`src/rtl/memory_stage_pkg.sv`:
```
// memory_stage_pkg: shared encodings for the memory stage.
// Store types, FSM states, exception bit positions, load-control fields,
// the MEM_WB register layout and the misalignment rule used when
// MEM_ADDR_EXC_EN is defined.
package memory_stage_pkg;

    typedef enum logic [2:0] {
        ST_SB  = 3'd0,
        ST_SH  = 3'd1,
        ST_SW  = 3'd2,
        ST_SWL = 3'd3,
        ST_SWR = 3'd4
    } st_type_e;

    typedef enum logic [1:0] {
        S_IDLE = 2'd0,
        S_REQ  = 2'd1,
        S_WAIT = 2'd2
    } state_e;

    localparam int EX_ADEL = 0;
    localparam int EX_ADES = 1;

    // LdCtl = {LW[1:0], LB, LBU, LH, LHU}; LW field 2'b01 is a plain word load
    localparam int LD_LH  = 1;
    localparam int LD_LHU = 0;
    localparam logic [1:0] LW_WORD = 2'b01;

    typedef struct packed {
        logic        valid;
        logic [31:0] mem_rdata;
        logic [31:0] alu_result;
        logic [31:0] rt;
        logic [5:0]  ld_ctl;
        logic [4:0]  waddr;
        logic [3:0]  reg_write;
        logic [31:0] pc;
        logic [1:0]  ex;
        logic [31:0] bad_vaddr;
    } mem_wb_t;

    // Halfword accesses need a[0]=0, word accesses need a=0
    function automatic logic misaligned(input logic wr, input logic [2:0] st,
                                        input logic [5:0] ld, input logic [1:0] a);
        return wr ? ((st == ST_SH && a[0]) || (st == ST_SW && a != 2'b00))
                  : (((ld[LD_LH] || ld[LD_LHU]) && a[0]) || (ld[5:4] == LW_WORD && a != 2'b00));
    endfunction

endpackage

```
`src/rtl/memory_stage_store_align.sv`:
```
// store_align: byte strobes and lane-aligned write data for a store.
// Ports: st_type (store kind), a (address low bits), rt (store source)
//        -> wstrb (byte enables), wdata (bus write data). Combinational.
module store_align
    import memory_stage_pkg::*;
(
    input  logic [2:0]  st_type,
    input  logic [1:0]  a,
    input  logic [31:0] rt,
    output logic [3:0]  wstrb,
    output logic [31:0] wdata
);

    always_comb begin
        wstrb = 4'b0000;
        wdata = rt;
        case (st_type)
            ST_SB: begin
                wstrb = 4'b0001 << a;
                wdata = {4{rt[7:0]}};
            end
            ST_SH: begin
                wstrb = a[1] ? 4'b1100 : 4'b0011;
                wdata = {2{rt[15:0]}};
            end
            ST_SW:  wstrb = 4'b1111;
            // SWL writes the top (a+1) bytes of rt into the low lanes
            ST_SWL: begin
                wstrb = 4'b1111 >> ~a;
                wdata = rt >> {~a, 3'b000};
            end
            // SWR writes the low (4-a) bytes of rt into the high lanes
            ST_SWR: begin
                wstrb = 4'b1111 << a;
                wdata = rt << {a, 3'b000};
            end
            default: wstrb = 4'b0000;
        endcase
    end

endmodule

```
`src/rtl/memory_stage.sv`:
```
// memory_stage: MEM pipeline stage with a req/addr_ok/data_ok data-bus FSM.
// Inputs:  clk, rst, EXE_MEM fields (valid, MemEn, MemWr, StType, LdCtl,
//          ALUResult, RegRdata2, RegWaddr, RegWrite, PC), data bus handshake
//          (data_addr_ok, data_data_ok, data_rdata).
// Outputs: data bus request (data_req, data_wr, data_wstrb, data_addr,
//          data_wdata), Stall_MEM, registered MEM_WB fields, ex_MEM_WB,
//          BadVAddr_MEM_WB.
// Option:  MEM_ADDR_EXC_EN raises AdEL/AdES on misaligned half/word accesses.
module memory_stage
    import memory_stage_pkg::*;
(
    input  logic        clk,
    input  logic        rst,
    input  logic        valid_EXE_MEM,
    input  logic        MemEn_EXE_MEM,
    input  logic        MemWr_EXE_MEM,
    input  logic [2:0]  StType_EXE_MEM,
    input  logic [5:0]  LdCtl_EXE_MEM,
    input  logic [31:0] ALUResult_EXE_MEM,
    input  logic [31:0] RegRdata2_EXE_MEM,
    input  logic [4:0]  RegWaddr_EXE_MEM,
    input  logic [3:0]  RegWrite_EXE_MEM,
    input  logic [31:0] PC_EXE_MEM,
    output logic        data_req,
    output logic        data_wr,
    output logic [3:0]  data_wstrb,
    output logic [31:0] data_addr,
    output logic [31:0] data_wdata,
    input  logic        data_addr_ok,
    input  logic        data_data_ok,
    input  logic [31:0] data_rdata,
    output logic        Stall_MEM,
    output logic        valid_MEM_WB,
    output logic [31:0] MemRdata_MEM_WB,
    output logic [31:0] ALUResult_MEM_WB,
    output logic [31:0] RegRdata2_MEM_WB,
    output logic [5:0]  LdCtl_MEM_WB,
    output logic [4:0]  RegWaddr_MEM_WB,
    output logic [3:0]  RegWrite_MEM_WB,
    output logic [31:0] PC_MEM_WB,
    output logic [1:0]  ex_MEM_WB,
    output logic [31:0] BadVAddr_MEM_WB
);

    state_e      state_q, state_d;
    mem_wb_t     mem_wb_q, mem_wb_d;
    logic [3:0]  st_wstrb;
    logic [31:0] st_wdata;
    logic        exc, mem_op, done;

`ifdef MEM_ADDR_EXC_EN
    assign exc = valid_EXE_MEM & MemEn_EXE_MEM &
                 misaligned(MemWr_EXE_MEM, StType_EXE_MEM, LdCtl_EXE_MEM, ALUResult_EXE_MEM[1:0]);
`else
    assign exc = 1'b0;
`endif

    // A faulting access never reaches the bus
    assign mem_op = valid_EXE_MEM & MemEn_EXE_MEM & ~exc;
    assign done   = (state_q == S_WAIT) & data_data_ok;

    store_align u_store_align (
        .st_type (StType_EXE_MEM),
        .a       (ALUResult_EXE_MEM[1:0]),
        .rt      (RegRdata2_EXE_MEM),
        .wstrb   (st_wstrb),
        .wdata   (st_wdata)
    );

    always_comb begin
        data_req   = ~rst & ((state_q == S_REQ) | ((state_q == S_IDLE) & mem_op));
        Stall_MEM  = ~rst & mem_op & ~done;
        data_wr    = MemWr_EXE_MEM;
        data_addr  = {ALUResult_EXE_MEM[31:2], 2'b00};
        data_wstrb = MemWr_EXE_MEM ? st_wstrb : 4'b0000;
        data_wdata = st_wdata;
        state_d    = state_q;
        case (state_q)
            S_IDLE:  state_d = (data_req & data_addr_ok) ? S_WAIT : (mem_op ? S_REQ : S_IDLE);
            S_REQ:   state_d = data_addr_ok ? S_WAIT : S_REQ;
            S_WAIT:  state_d = data_data_ok ? S_IDLE : S_WAIT;
            default: state_d = S_IDLE;
        endcase
        mem_wb_d            = mem_wb_q;
        mem_wb_d.valid      = valid_EXE_MEM & ~Stall_MEM;
        mem_wb_d.mem_rdata  = done ? data_rdata : mem_wb_q.mem_rdata;
        mem_wb_d.alu_result = ALUResult_EXE_MEM;
        mem_wb_d.rt         = RegRdata2_EXE_MEM;
        mem_wb_d.ld_ctl     = LdCtl_EXE_MEM;
        mem_wb_d.waddr      = RegWaddr_EXE_MEM;
        mem_wb_d.reg_write  = (Stall_MEM | exc) ? 4'b0000 : RegWrite_EXE_MEM;
        mem_wb_d.pc         = PC_EXE_MEM;
        mem_wb_d.ex         = 2'b00;
        mem_wb_d.ex[EX_ADES] = exc & MemWr_EXE_MEM;
        mem_wb_d.ex[EX_ADEL] = exc & ~MemWr_EXE_MEM;
        mem_wb_d.bad_vaddr  = exc ? ALUResult_EXE_MEM : 32'h0;
    end

    always_ff @(posedge clk) begin
        if (rst) begin
            state_q  <= S_IDLE;
            mem_wb_q <= '0;
        end else begin
            state_q  <= state_d;
            mem_wb_q <= mem_wb_d;
        end
    end

    assign valid_MEM_WB     = mem_wb_q.valid;
    assign MemRdata_MEM_WB  = mem_wb_q.mem_rdata;
    assign ALUResult_MEM_WB = mem_wb_q.alu_result;
    assign RegRdata2_MEM_WB = mem_wb_q.rt;
    assign LdCtl_MEM_WB     = mem_wb_q.ld_ctl;
    assign RegWaddr_MEM_WB  = mem_wb_q.waddr;
    assign RegWrite_MEM_WB  = mem_wb_q.reg_write;
    assign PC_MEM_WB        = mem_wb_q.pc;
    assign ex_MEM_WB        = mem_wb_q.ex;
    assign BadVAddr_MEM_WB  = mem_wb_q.bad_vaddr;

endmodule

```
`config.mk`:
```
export PLATFORM = ihp-sg13g2
export DESIGN_NAME = memory_stage
export DESIGN_NICKNAME = d
export VERILOG_FILES = /design/src/rtl/memory_stage_pkg.sv /design/src/rtl/memory_stage_store_align.sv /design/src/rtl/memory_stage.sv
export SDC_FILE = /design/constraint.sdc
export NUM_CORES = 1
export LEC_CHECK = 0
export ABC_AREA = 1
export BUFFER_PORTS_ARGS = -buffer_cell sg13g2_buf_2
export CAP_MARGIN = 20
export CORE_ASPECT_RATIO = 1.4
export CORE_MARGIN = 20
export CORE_UTILIZATION = 43
export CTS_CLUSTER_DIAMETER = 150
export DETAILED_ROUTE_END_ITERATION = 16
export GPL_TIMING_DRIVEN = 0
export PLACE_DENSITY = 0.79
export SYNTH_ARGS = -nofsm -noshare
export SYNTH_HDL_FRONTEND = slang
export SYNTH_SLANG_ARGS = --single-unit
```
`constraint.sdc`:
```
create_clock -name clk -period 0.8 [get_ports clk]
set_input_delay 0.08 -clock clk [delete_from_list [all_inputs] [get_ports clk]]
set_output_delay 0.08 -clock clk [all_outputs]
set_load 0.01 [all_outputs]
```
### After elaboration in Yosys (flattened, before gate mapping)

Index checks and enable logic that the tools add are counted.

| operators by class | value |
|---|---|
| add/subtract/negate cells | 0 |
| multipliers | 0 |
| div/mod/pow operators | 0 |
| order comparisons | 0 |
| equal/unequal tests | 6 |
| shift-type cells | 5 |
| multiplexer cells | 9 |
| bitwise operators | 13 |
| reduce and logical (&&, ||, !) cells | 3 |

Operators with widths:

| cell | number |
|---|---|
| 32-bit one-hot mux with 4 select lines | 1 |
| 32-bit by 5-bit left shift with 32-bit output | 1 |
| 32-bit by 5-bit right shift with 32-bit output | 1 |
| 4-bit one-hot mux with 5 select lines | 1 |
| 1-bit bitwise AND | 8 |
| 4-bit two-way mux | 2 |
| 3-bit by 2-bit == test with 1-bit output, second input constant | 2 |
| 2-bit two-way mux | 3 |
| 2-bit one-hot mux with 3 select lines | 1 |
| 1-bit by 2-bit left shift with 4-bit output, first input constant | 1 |
| 4-bit by 2-bit left shift with 4-bit output, first input constant | 1 |
| 4-bit by 2-bit right shift with 4-bit output, first input constant | 1 |
| 3-bit by 1-bit == test with 1-bit output, second input constant | 1 |
| 3-bit == test, second input constant | 1 |
| 3-bit zero test | 1 |
| 1-bit inverter | 3 |
| 2-bit by 1-bit == test with 1-bit output, second input constant | 1 |
| 2-bit == test, second input constant | 1 |
| 2-bit zero test | 1 |
| 2-bit inverter | 1 |
| 2-bit OR reduction | 1 |
| 1-bit two-way mux | 1 |
| 1-bit bitwise OR | 1 |

| storage, ports and cells | value |
|---|---|
| bits in registers | 146 |
| bits in latches | 0 |
| RAM bits | 0 |
| memory bits (read-only) | 0 |
| input port bits | 153 |
| output and inout port bits | 249 |
| word-level logic and storage cells | 45 |
| memories | 0 |

### Depth between registers and ports, before layout

Gate-level depths: netlist (run 1).

| depth | value |
|---|---|
| depth after elaboration | 7 |
| mapped depth | 10 |
| gate-level depth less buffers | 7 |

### By module

A second synthesis (run 1) with hierarchy kept.

| second synthesis, totals | value |
|---|---|
| cell total of the unflattened synthesis | 878 |
| area, all modules | 13001.8 sq um |

By module, submodules not included:

| module | times used | cells each | area each (sq um) | seq. area each (sq um) |
|---|---|---|---|---|
| memory_stage | 1 | 508 | 10071.7 | 7152.4 |
| store_align | 1 | 370 | 2930.1 | 0.0 |

### Least setup slack after synthesis (run 1)

OpenSTA, ideal clock, no wires.

| timing | value |
|---|---|
| path type | reg2reg |
| start point | reg state_q[1] |
| end point | reg mem_wb_q, in the netlist MemRdata_MEM_WB[24] |
| library setup time | 0.124 ns |
| data arrival time | 0.727 ns |
| data required time | 0.676 ns |
| setup slack | -0.050 ns |
| cell stages (with the launch flop) | 7 |
| path buffers | 2 |
| clock period less this slack | 0.850 ns |
| cell sequence | dfrbpq_1 > inv_1 > nor3_2 > buf_2 > buf_2 > o21ai_1 > a21oi_1 |

| on the way | value |
|---|---|
| word-level cells in the longest chain between the ends | 2 |

RTL lines:

| what | RTL line | text |
|---|---|---|
| from (decl) | memory_stage.sv:45 | `state_e state_q, state_d;` |
| from (signal assigned) | memory_stage.sv:104 | `state_q <= state_d;` |
| 2-bit == test | memory_stage.sv:60 | `assign done = (state_q == S_WAIT) & data_data_ok;` |
| 1-bit bitwise AND | memory_stage.sv:60 |  |
| to (signal assigned) | memory_stage.sv:105 | `mem_wb_q <= mem_wb_d;` |
| to (decl) | memory_stage.sv:46 | `mem_wb_t mem_wb_q, mem_wb_d;` |

No other way between the ends.
A chain may end at the register's enable or synchronous reset.

### Worst setup path in the final report (run 1)

| timing | value |
|---|---|
| start point | reg state_q[0] |
| end point | reg mem_wb_q, in the netlist MemRdata_MEM_WB[12] |

Same word-level chain as after synthesis.

==> results of run 1 <==
==> layer usage <==
| metal | vias to the layer above | GRT usage, % |
|---|---|---|
| Metal1 | 4199 | - |
| Metal2 | 4708 | 40.4 |
| Metal3 | 1003 | 21.6 |
| Metal4 | 20 | 3.18 |
| Metal5 | - | 0.220 |
==> critical path: stages, from the launching register on <==
cell and delay (ns):
dfrbpq_2 0.20, nor3_2 0.15, buf_1 0.14, buf_2 0.10, buf_8 0.08, buf_16 0.08
buf_16 0.07, o21ai_1 0.12, a21oi_1 0.16
==> cell usage in the layout (no fill, tap or decap), types with 12 or more instances in the layout <==
master and n:
buf_2 371, tiehi 146, dlygate4sd3_1 145, dfrbpq_1 134, buf_1 133, nand2_1 102
nor2b_1 98, inv_1 75, buf_8 71, nand3_1 67, o21ai_1 51, buf_16 49
nand2_2 48, nor2_1 45, tielo 36, nor2_2 28, a21oi_2 22, a21oi_1 18
dfrbpq_2 12
==> through the flow <==
step           instance area, sq um  hold slack (ns)  total power [mW]
2_1_floorplan                 14100            0.170              11.3
3_3_place_gp                  17400            0.233              12.3
3_5_place_dp                  17700            0.233              12.4
4_1_cts                       23500           0.0102              21.9
5_1_grt                       24300           0.0896              23.2
6_report                      24300           0.0783              22.8
==> layout make-up <==
class / count / area, sq um
Buffer: 106 / 1190
Multi-Input combinational cell: 501 / 4600
Inverter: 71 / 448
Fill cell: 866 / 4750
Timing Repair Buffer: 619 / 7980
Clock buffer: 49 / 1500
Tie cell: 182 / 1320
Clock inverter: 14 / 76.2
Sequential cell: 146 / 7170
==> flip-flops by register name, summed over array words and instances (netlist names) <==
name / flops
RegWaddr_MEM_WB: 5
MemRdata_MEM_WB: 32
valid_MEM_WB: 1
ALUResult_MEM_WB: 32
LdCtl_MEM_WB: 6
PC_MEM_WB: 32
state_q: 2
RegWrite_MEM_WB: 4
RegRdata2_MEM_WB: 32
==> worst max-delay path by stage <==
stage | start | end | slack, ns | depth (start not counted)
global route | state_q[1] | state_q[1] | -0.52 | 14
CTS | state_q[1] | Stall_MEM | -0.40 | 8
global placement | StType_EXE_MEM[1] | data_wdata[29] | -0.25 | 9
finish | state_q[0] | MemRdata_MEM_WB[12] | -0.45 | 8
floorplan | state_q[1] | MemRdata_MEM_WB[24] | 0.002 | 6
detailed placement | StType_EXE_MEM[0] | data_wdata[29] | -0.81 | 13
==> power groups by stage <==
stage / clock network, mW / logic [mW] / registers (mW)
after floorplan: 0 / 0.897 / 10.4
after global placement: 0 / 1.96 / 10.4
after detailed placement: 0 / 2.04 / 10.4
after CTS: 8.71 / 2.91 / 10.3
after global routing: 9.33 / 3.55 / 10.4
final: 9.03 / 3.40 / 10.3
==> logic make-up after synthesis <==
logic type,Yosys count,synth area share (%)
other cells,2,0.114
buf+inv,182,10.6
compound gates,98,7.07
simple gates,403,26.2
flops,146,56.1
==> repair_timing <==
item,4_1_cts,5_1_grt
setup buffers,54,31
endpoints found under the setup margin,81,90
pin swaps,66,65
hold buffers,145,0
resized for setup,199,118
hold endpoints to repair,144,0
==> run_results.csv, run 1 <==
group,metric,value,unit
run_status,outcome,"finished with violations",
run_status,violations,"max-fanout violations, negative setup slack",
worst_setup_path,r2r_slack,-0.45,ns
synth,netlist-cell-type-count,23,
route,viasPerCell,5.88,
synth,yosys_warnings,1,
power,pwr-share-seq,45.4,%
power,combPwrFrac,14.9,%
clocking,clkTransAtPathRegs,0.03,ns
timing,hold_viol,0,
die,row_count,53,
grt,track_usage,15.7,%
grt,grt_pass1_wl,76400,um
die,io_pins,402,
clocking,htree_levels,5,
clocking,clkLatencyLatePin,0.37,ns
timing,period_share,156,%
power,internal_power,17.9,mW
route,vias,9930,
route,drc,0,
worst_setup_path,worstSetupStartpointType,"flop",
synth,yosys-top-cells-count,"dfrbpq_1 (146), nand2_1 (132), nor2b_1 (98), buf_1 (89), nor2_1 (69)",
synth,synth_top_area_cell,"dfrbpq_1",
final_layout,final_util,83.6,%
timing,setup_viol,80,
synth,synthTopCellsByArea,"dfrbpq_1 (56%), nand2_1 (7.5%), nor2b_1 (7.0%), buf_1 (5.1%), nand3_1 (4.8%)",
power,clkPwrFrac,39.6,%
job,maxCapViolations,0,
synth,synth_area_per_cell,15.4,sq um
clocking,root_buffer,"buf_8",
timing,drv_slew,0,
timing,min_period,1.25,ns
worst_setup_path,reg2reg_to,"MemRdata_MEM_WB[12]",
hold_path,hold_path.class,"in2reg",
worst_setup_path,cp.required,1.01,ns
route,wl_metal2,28300,um
power,vdd_drop_max,0.0203,V
timing,fanout_violations,1,
die,design.core.area,29000,sq um
power,swShare,21.2,%
worst_setup_path,worstPathMaxFanout,8,
timing,fin_ws,-0.452,ns
die,nWellTaps,0,
die,fp.dieW,186,um
timing,fin_tns_setup,-21.84,ns
synth,syn_area,12800,sq um
final_layout,fin_nets,1829,
route,ant_nets,0,
timing,timing.fmax,799,MHz
power,p_leak,617,nW
clocking,cts.sinks,146,
synth,seq_area_frac_synth,56.1,%
grt,grt_pass1_vias,9071,
synth,ys.flop_type,"dfrbpq_1",
synth,ys_seq_elements,146,
worst_setup_path,crit_path_end_kind,"flop",
placement,dp_cells,1416,
route,maxUsedRoutingLayer,"Metal5",
synth,synth_top_area_share,56.1,%
power,powerDensity,937,nW/um^2
placement,dp_slack,-0.806,ns
timing,fin_skew,0.00982,ns
worst_setup_path,arrival,1.46,ns
grt,overflow,0,
timing,relSlewSlack,89.4,%
grt,grt_start_max_net_pins,17,
final_layout,synthToLayoutAreaGrowth,90.4,%
grt,antenna_found_initial,0,
die,start_util,43.9,%
hold_path,min_from,"rst",
placement,hpwl,33400,um
die,die_area,45200,sq um
final_layout,fin_cells,1688,
power,switchingPower,4.82,mW
route,drt_pass1_iterations,7,
timing,rsz0062_at_grt,"true",
worst_setup_path,timing.rr.start,"state_q[0]",
final_layout,drive_above_1_share,37.0,%
clocking,cts_tree,"done",
final_layout,antenna_cells,0,
route,wl_per_cell,36.8,um
synth,synth_cells,831,
hold_path,min_path_cells,4,
timing,worst_slew_pin_slew,0.265,ns
route,drtIter0Drc,1385,
placement,place.gp.congestion,0.593,
clocking,numCtsBuffers,49,
route,route.metal3.wl,23800,um
synth,synth.most_common_cell,"dfrbpq_1",
worst_setup_path,critical_path_class,"reg2reg",
worst_setup_path,reg2reg_depth,8,
hold_path,min_to,"state_q[1]",
route,routed-wl-metal4,9670,um
clocking,cts_buffer_depth,3,
die,dieHeight,244,um
placement,port_buffers,361,
route,wl,62200,um
Note: power is estimated with default switching activity, not from simulation.
==> run 2, diff against run 1 <==
--- a/config.mk
+++ b/config.mk
@@ -14,2 +14,3 @@
 export CTS_CLUSTER_DIAMETER = 150
+export CTS_CLUSTER_SIZE = 7
 export DETAILED_ROUTE_END_ITERATION = 16
--- a/constraint.sdc
+++ b/constraint.sdc
@@ -3,2 +3,2 @@
 set_output_delay 0.08 -clock clk [all_outputs]
-set_load 0.01 [all_outputs]
+set_load 0.1 [all_outputs]
==> run_results.csv, run 2 (synthesized netlist as in run 1, its figures left out) <==
group,metric,value,unit
run_status,outcome,"finished with violations",
run_status,violations,"max-fanout violations, negative setup slack",
job,maxCapViolations,0,
worst_setup_path,crit_family,"buffers and inverters",
placement,port_buffers,361,
grt,track_usage,18.7,%
grt,antenna_found_initial,0,
grt,grt_start_max_net_pins,17,
timing,fin_ws,-0.553,ns
timing,relSlewSlack,87.2,%
power,p_leak,564,nW
timing,drv_slew,0,
worst_setup_path,arrival,1.59,ns
timing,min_period,1.35,ns
final_layout,n_fill_cell,487,
timing,period_share,169,%
clocking,root_buffer,"buf_8",
worst_setup_path,cp_num_buf_inv,9,
worst_setup_path,critical_path_class,"reg2reg",
die,design.core.area,29000,sq um
die,die_area,45200,sq um
final_layout,multi_input_area,4600,sq um
final_layout,seq_area,7340,sq um
route,drtIter0Drc,1662,
power,vdd_drop_max,0.0157,V
die,start_util,43.9,%
grt,overflow,0,
worst_setup_path,slowest_stage,"dfrbpq_2",
power,powerDensity,980,nW/um^2
route,viasPerCell,6.49,
final_layout,fin_nets,1839,
placement,hpwl,33500,um
clocking,clkLatencyLatePin,0.38,ns
clocking,cts.sinks,146,
final_layout,fin_cells,1698,
hold_path,hold_path.class,"in2reg",
final_layout,synthToLayoutAreaGrowth,114,%
final_layout,final_common_cell,"buf_8",
die,row_count,53,
grt,grt_pass1_wl,88300,um
placement,dp_cells,1416,
route,drt_pass1_iterations,5,
route,route.metal3.wl,32000,um
timing,setup_viol,126,
final_layout,drive_above_1_share,42.3,%
route,routed-wl-metal4,14700,um
die,dieHeight,244,um
placement,place.gp.congestion,0.583,
clocking,cts_buffer_depth,3,
clocking,cts_tree,"done",
timing,fanout_violations,1,
route,vias,11014,
worst_setup_path,cp.required,1.04,ns
grt,grt_pass1_vias,9614,
worst_setup_path,worstPathMaxFanout,8,
clocking,htree_levels,5,
timing,hold_viol,0,
die,nWellTaps,0,
timing,worst_slew_pin_slew,0.321,ns
clocking,numCtsBuffers,49,
route,drc,0,
timing,rsz0062_at_grt,"true",
final_layout,antenna_cells,0,
die,fp.dieW,186,um
route,wl,80200,um
timing,timing.fmax,739,MHz
timing,fin_skew,0.0180,ns
route,wl_per_cell,47.3,um
worst_setup_path,worstSetupStartpointType,"flop",
worst_setup_path,crit_chain,"inv_2 -> nor3_2 -> buf_8 -> buf_16 -> buf_1 -> buf_16 -> buf_16 -> buf_1 -> buf_8 -> buf_8 -> a21oi_1",
timing,fin_tns_setup,-29.54,ns
route,ant_nets,0,
die,io_pins,402,
worst_setup_path,crit_path_end_kind,"flop",
worst_setup_path,critPathMaxStageDelay,0.20,ns
clocking,clkTransAtPathRegs,0.03,ns
final_layout,final_cell_mix,"buf_8 (232), buf_2 (190), tiehi (146), dlygate4sd3_1 (145), buf_1 (143)",
route,wl_metal2,33100,um
run 2: cell count changes in the layout (fill, tap and decap cells not counted), moves of 8 or more:
| cell | before | now |
|---|---|---|
| buf_1 | 133 | 143 |
| buf_16 | 49 | 61 |
| buf_2 | 371 | 190 |
| buf_4 | 5 | 13 |
| buf_8 | 71 | 232 |
| dfrbpq_1 | 134 | 43 |
| dfrbpq_2 | 12 | 103 |
run 2: worst paths after layout:
path | start | endpoint | slack, ns | cells after the start
worst max-delay path | state_q[1] | MemRdata_MEM_WB[14] | -0.55 | 11
worst min-delay path | rst | RegRdata2_MEM_WB[3] | 0.06 | 3
worst max register to register | state_q[1] | MemRdata_MEM_WB[14] | -0.55 | 11
worst min register to register | MemRdata_MEM_WB[8] | MemRdata_MEM_WB[8] | 0.38 | 2
run 2: report_power, final:
group,internal [mW],switching (mW)
combinational,2.49,4.20
clock,6.00,3.59
sequential,10.3,0.221
total,18.8,8.01
run 2: what timing repair did:
action / CTS / global route
pin swaps: 66 / 54
endpoints found under the setup margin: 227 / 214
setup buffers: 40 / 47
hold buffers: 146 / 0
gates resized for setup: 519 / 223
hold endpoints to repair: 144 / 0
run 2: final cells by class:
class,count,area share [%]
clock inverters,14,0.279
multi-input cells,501,16.8
inverters,71,1.69
plain buffers,109,4.56
flip-flops and latches,146,26.8
repair buffers,626,39.5
tie cells,182,4.83
clock buffers,49,5.50
run 2: metal layers:
layer	up-vias	GRT usage [%]	share of wire, %
Metal1	4209	-	-
Metal2	5329	46.3	41
Metal3	1403	25.8	40
Metal4	73	5.33	18
Metal5	-	0.0865	0.61
run 2: tightest hold or removal path: stages:
cell	delay, ns
buf_1	0.10
buf_1	0.14
nor2_1	0.07
run 2: metrics by stage:
stage	hold WS, ns	util, %	instance area [sq um]	power, mW	setup WS (ns)
3_3_place_gp	0.233	60.4	17500	14.6	-0.367
3_5_place_dp	0.234	61.5	17900	14.7	-0.907
4_1_cts	0.0116	88.8	25800	25.0	-0.435
6_report	0.0621	94.2	27400	26.8	-0.553
5_1_grt	0.0619	94.2	27400	27.1	-0.569
2_1_floorplan	0.170	-	14300	13.6	-0.483
==> run 3, diff against run 2 <==
Settings changed: SKIP_LAST_GASP set to 1.
==> run_results.csv, run 3 (synthesized netlist as in run 1, its figures left out) <==
group,metric,value,unit
run_status,outcome,"finished with violations",
run_status,violations,"max-fanout violations, negative setup slack",
die,row_count,53,
grt,grt_pass1_wl,86200,um
timing,rsz0062_at_grt,"true",
die,fp.dieW,186,um
power,p_leak,572,nW
clocking,cts_buffer_depth,3,
route,drt_pass1_iterations,7,
worst_setup_path,crit_path_end_kind,"flop",
die,design.core.area,29000,sq um
worst_setup_path,crit_chain,"inv_4 -> nor3_2 -> buf_8 -> buf_16 -> buf_1 -> buf_16 -> buf_16 -> buf_1 -> buf_8 -> buf_8 -> a21oi_1",
die,nWellTaps,0,
timing,fin_skew,0.0171,ns
grt,grt_start_max_net_pins,17,
placement,hpwl,33500,um
worst_setup_path,slowest_stage,"dfrbpq_2",
final_layout,drive_above_1_share,42.8,%
route,drtIter0Drc,1759,
power,vdd_drop_max,0.0352,V
hold_path,hold_path.class,"in2reg",
placement,port_buffers,361,
die,io_pins,402,
timing,fanout_violations,1,
final_layout,final_util,94.7,%
final_layout,synthToLayoutAreaGrowth,116,%
placement,place.gp.congestion,0.583,
timing,relSlewSlack,87.7,%
timing,worst_slew_pin_slew,0.308,ns
grt,overflow,0,
job,maxCapViolations,0,
route,viasPerCell,6.44,
worst_setup_path,arrival,1.58,ns
worst_setup_path,worstSetupStartpointType,"flop",
clocking,numCtsBuffers,49,
final_layout,seq_area,7340,sq um
clocking,cts.sinks,146,
grt,grt_pass1_vias,9319,
timing,timing.fmax,741,MHz
final_layout,final_cell_mix,"buf_8 (238), buf_2 (194), tiehi (146), dlygate4sd3_1 (146), buf_1 (143)",
worst_setup_path,worstPathMaxFanout,8,
timing,hold_viol,0,
clocking,htree_levels,5,
clocking,clkTransAtPathRegs,0.04,ns
timing,min_period,1.35,ns
final_layout,antenna_cells,0,
worst_setup_path,critical_path_class,"reg2reg",
die,die_area,45200,sq um
clocking,root_buffer,"buf_8",
timing,fin_ws,-0.549,ns
final_layout,multi_input_area,4610,sq um
grt,track_usage,18.1,%
route,wl_per_cell,45.8,um
route,wl,78000,um
power,powerDensity,971,nW/um^2
route,vias,10977,
route,drc,0,
worst_setup_path,cp.required,1.03,ns
final_layout,fin_cells,1705,
placement,dp_cells,1416,
final_layout,fin_nets,1846,
timing,period_share,169,%
final_layout,final_common_cell,"buf_8",
timing,drv_slew,0,
route,ant_nets,0,
worst_setup_path,critPathMaxStageDelay,0.20,ns
grt,antenna_found_initial,0,
die,start_util,43.9,%
clocking,cts_tree,"done",
die,dieHeight,244,um
final_layout,n_fill_cell,419,
clocking,clkLatencyLatePin,0.38,ns
timing,setup_viol,86,
==> run 3: cell types whose count changed in the layout (fill, tap and decap cells not counted), sizes merged <==
cell / previous run / this run
buf: 639 / 645
dlygate4sd3: 145 / 146
==> run 3: power breakdown <==
part | internal [mW] | switching (mW)
Sequential | 10.3 | 0.219
Clock | 6.00 | 3.45
Combinational | 2.52 | 4.17
==> run 3: layout make-up <==
cell class	count	share of cell area (%)
Timing Repair Buffer	634	39.7
Sequential cell	146	26.7
Multi-Input combinational cell	501	16.8
Clock buffer	49	5.47
Tie cell	182	4.80
Buffer	108	4.49
Inverter	71	1.75
Clock inverter	14	0.277
==> run 3: repair_timing <==
action	in CTS	in global routing
gates resized for setup	512	240
setup endpoints to repair	227	210
setup buffers	40	51
pin swaps	64	57
hold endpoints to repair	144	0
hold buffers	146	0
==> run 3: metrics by stage <==
step	cell area (sq um)	setup WS, ns	hold slack (ns)	setup TNS (ns)	power, mW
after global routing	27500	-0.598	0.0896	-34.06	27.0
after detailed placement	17900	-0.907	0.234	-62.77	14.7
after global placement	17500	-0.367	0.233	-23.01	14.6
final	27500	-0.549	0.108	-29.92	26.7
after floorplan	14300	-0.483	0.170	-10.49	13.6
after CTS	25800	-0.435	0.0116	-16.12	25.0
==> run 3: path summary, 6_finish.rpt <==
| kind | startpoint | to | slack [ns] | cells past startpoint |
|---|---|---|---|---|
| setup / recovery | state_q[1] | MemRdata_MEM_WB[14] | -0.55 | 11 |
| hold reg to reg | MemRdata_MEM_WB[25] | MemRdata_MEM_WB[25] | 0.39 | 2 |
| setup reg to reg | state_q[1] | MemRdata_MEM_WB[14] | -0.55 | 11 |
| hold / removal | ALUResult_EXE_MEM[0] | ALUResult_MEM_WB[0] | 0.11 | 6 |
==> run 3: worst max-delay path, delay by kind of cell (launching register included) <==
kind / cells / cell delay [ns]
and+or+nand+nor: 1 / 0.14
buffers and inverters: 9 / 0.74
DFF: 1 / 0.20
AOI/OAI and AO/OA: 1 / 0.13
==> run 3: metal layers <==
layer / up-vias / routed length (um) / track usage (%)
Metal1: 4216 / - / -
Metal2: 5360 / 32700 / 45.5
Metal3: 1321 / 31300 / 25.0
Metal4: 80 / 13600 / 4.77
Metal5: - / 370 / 0
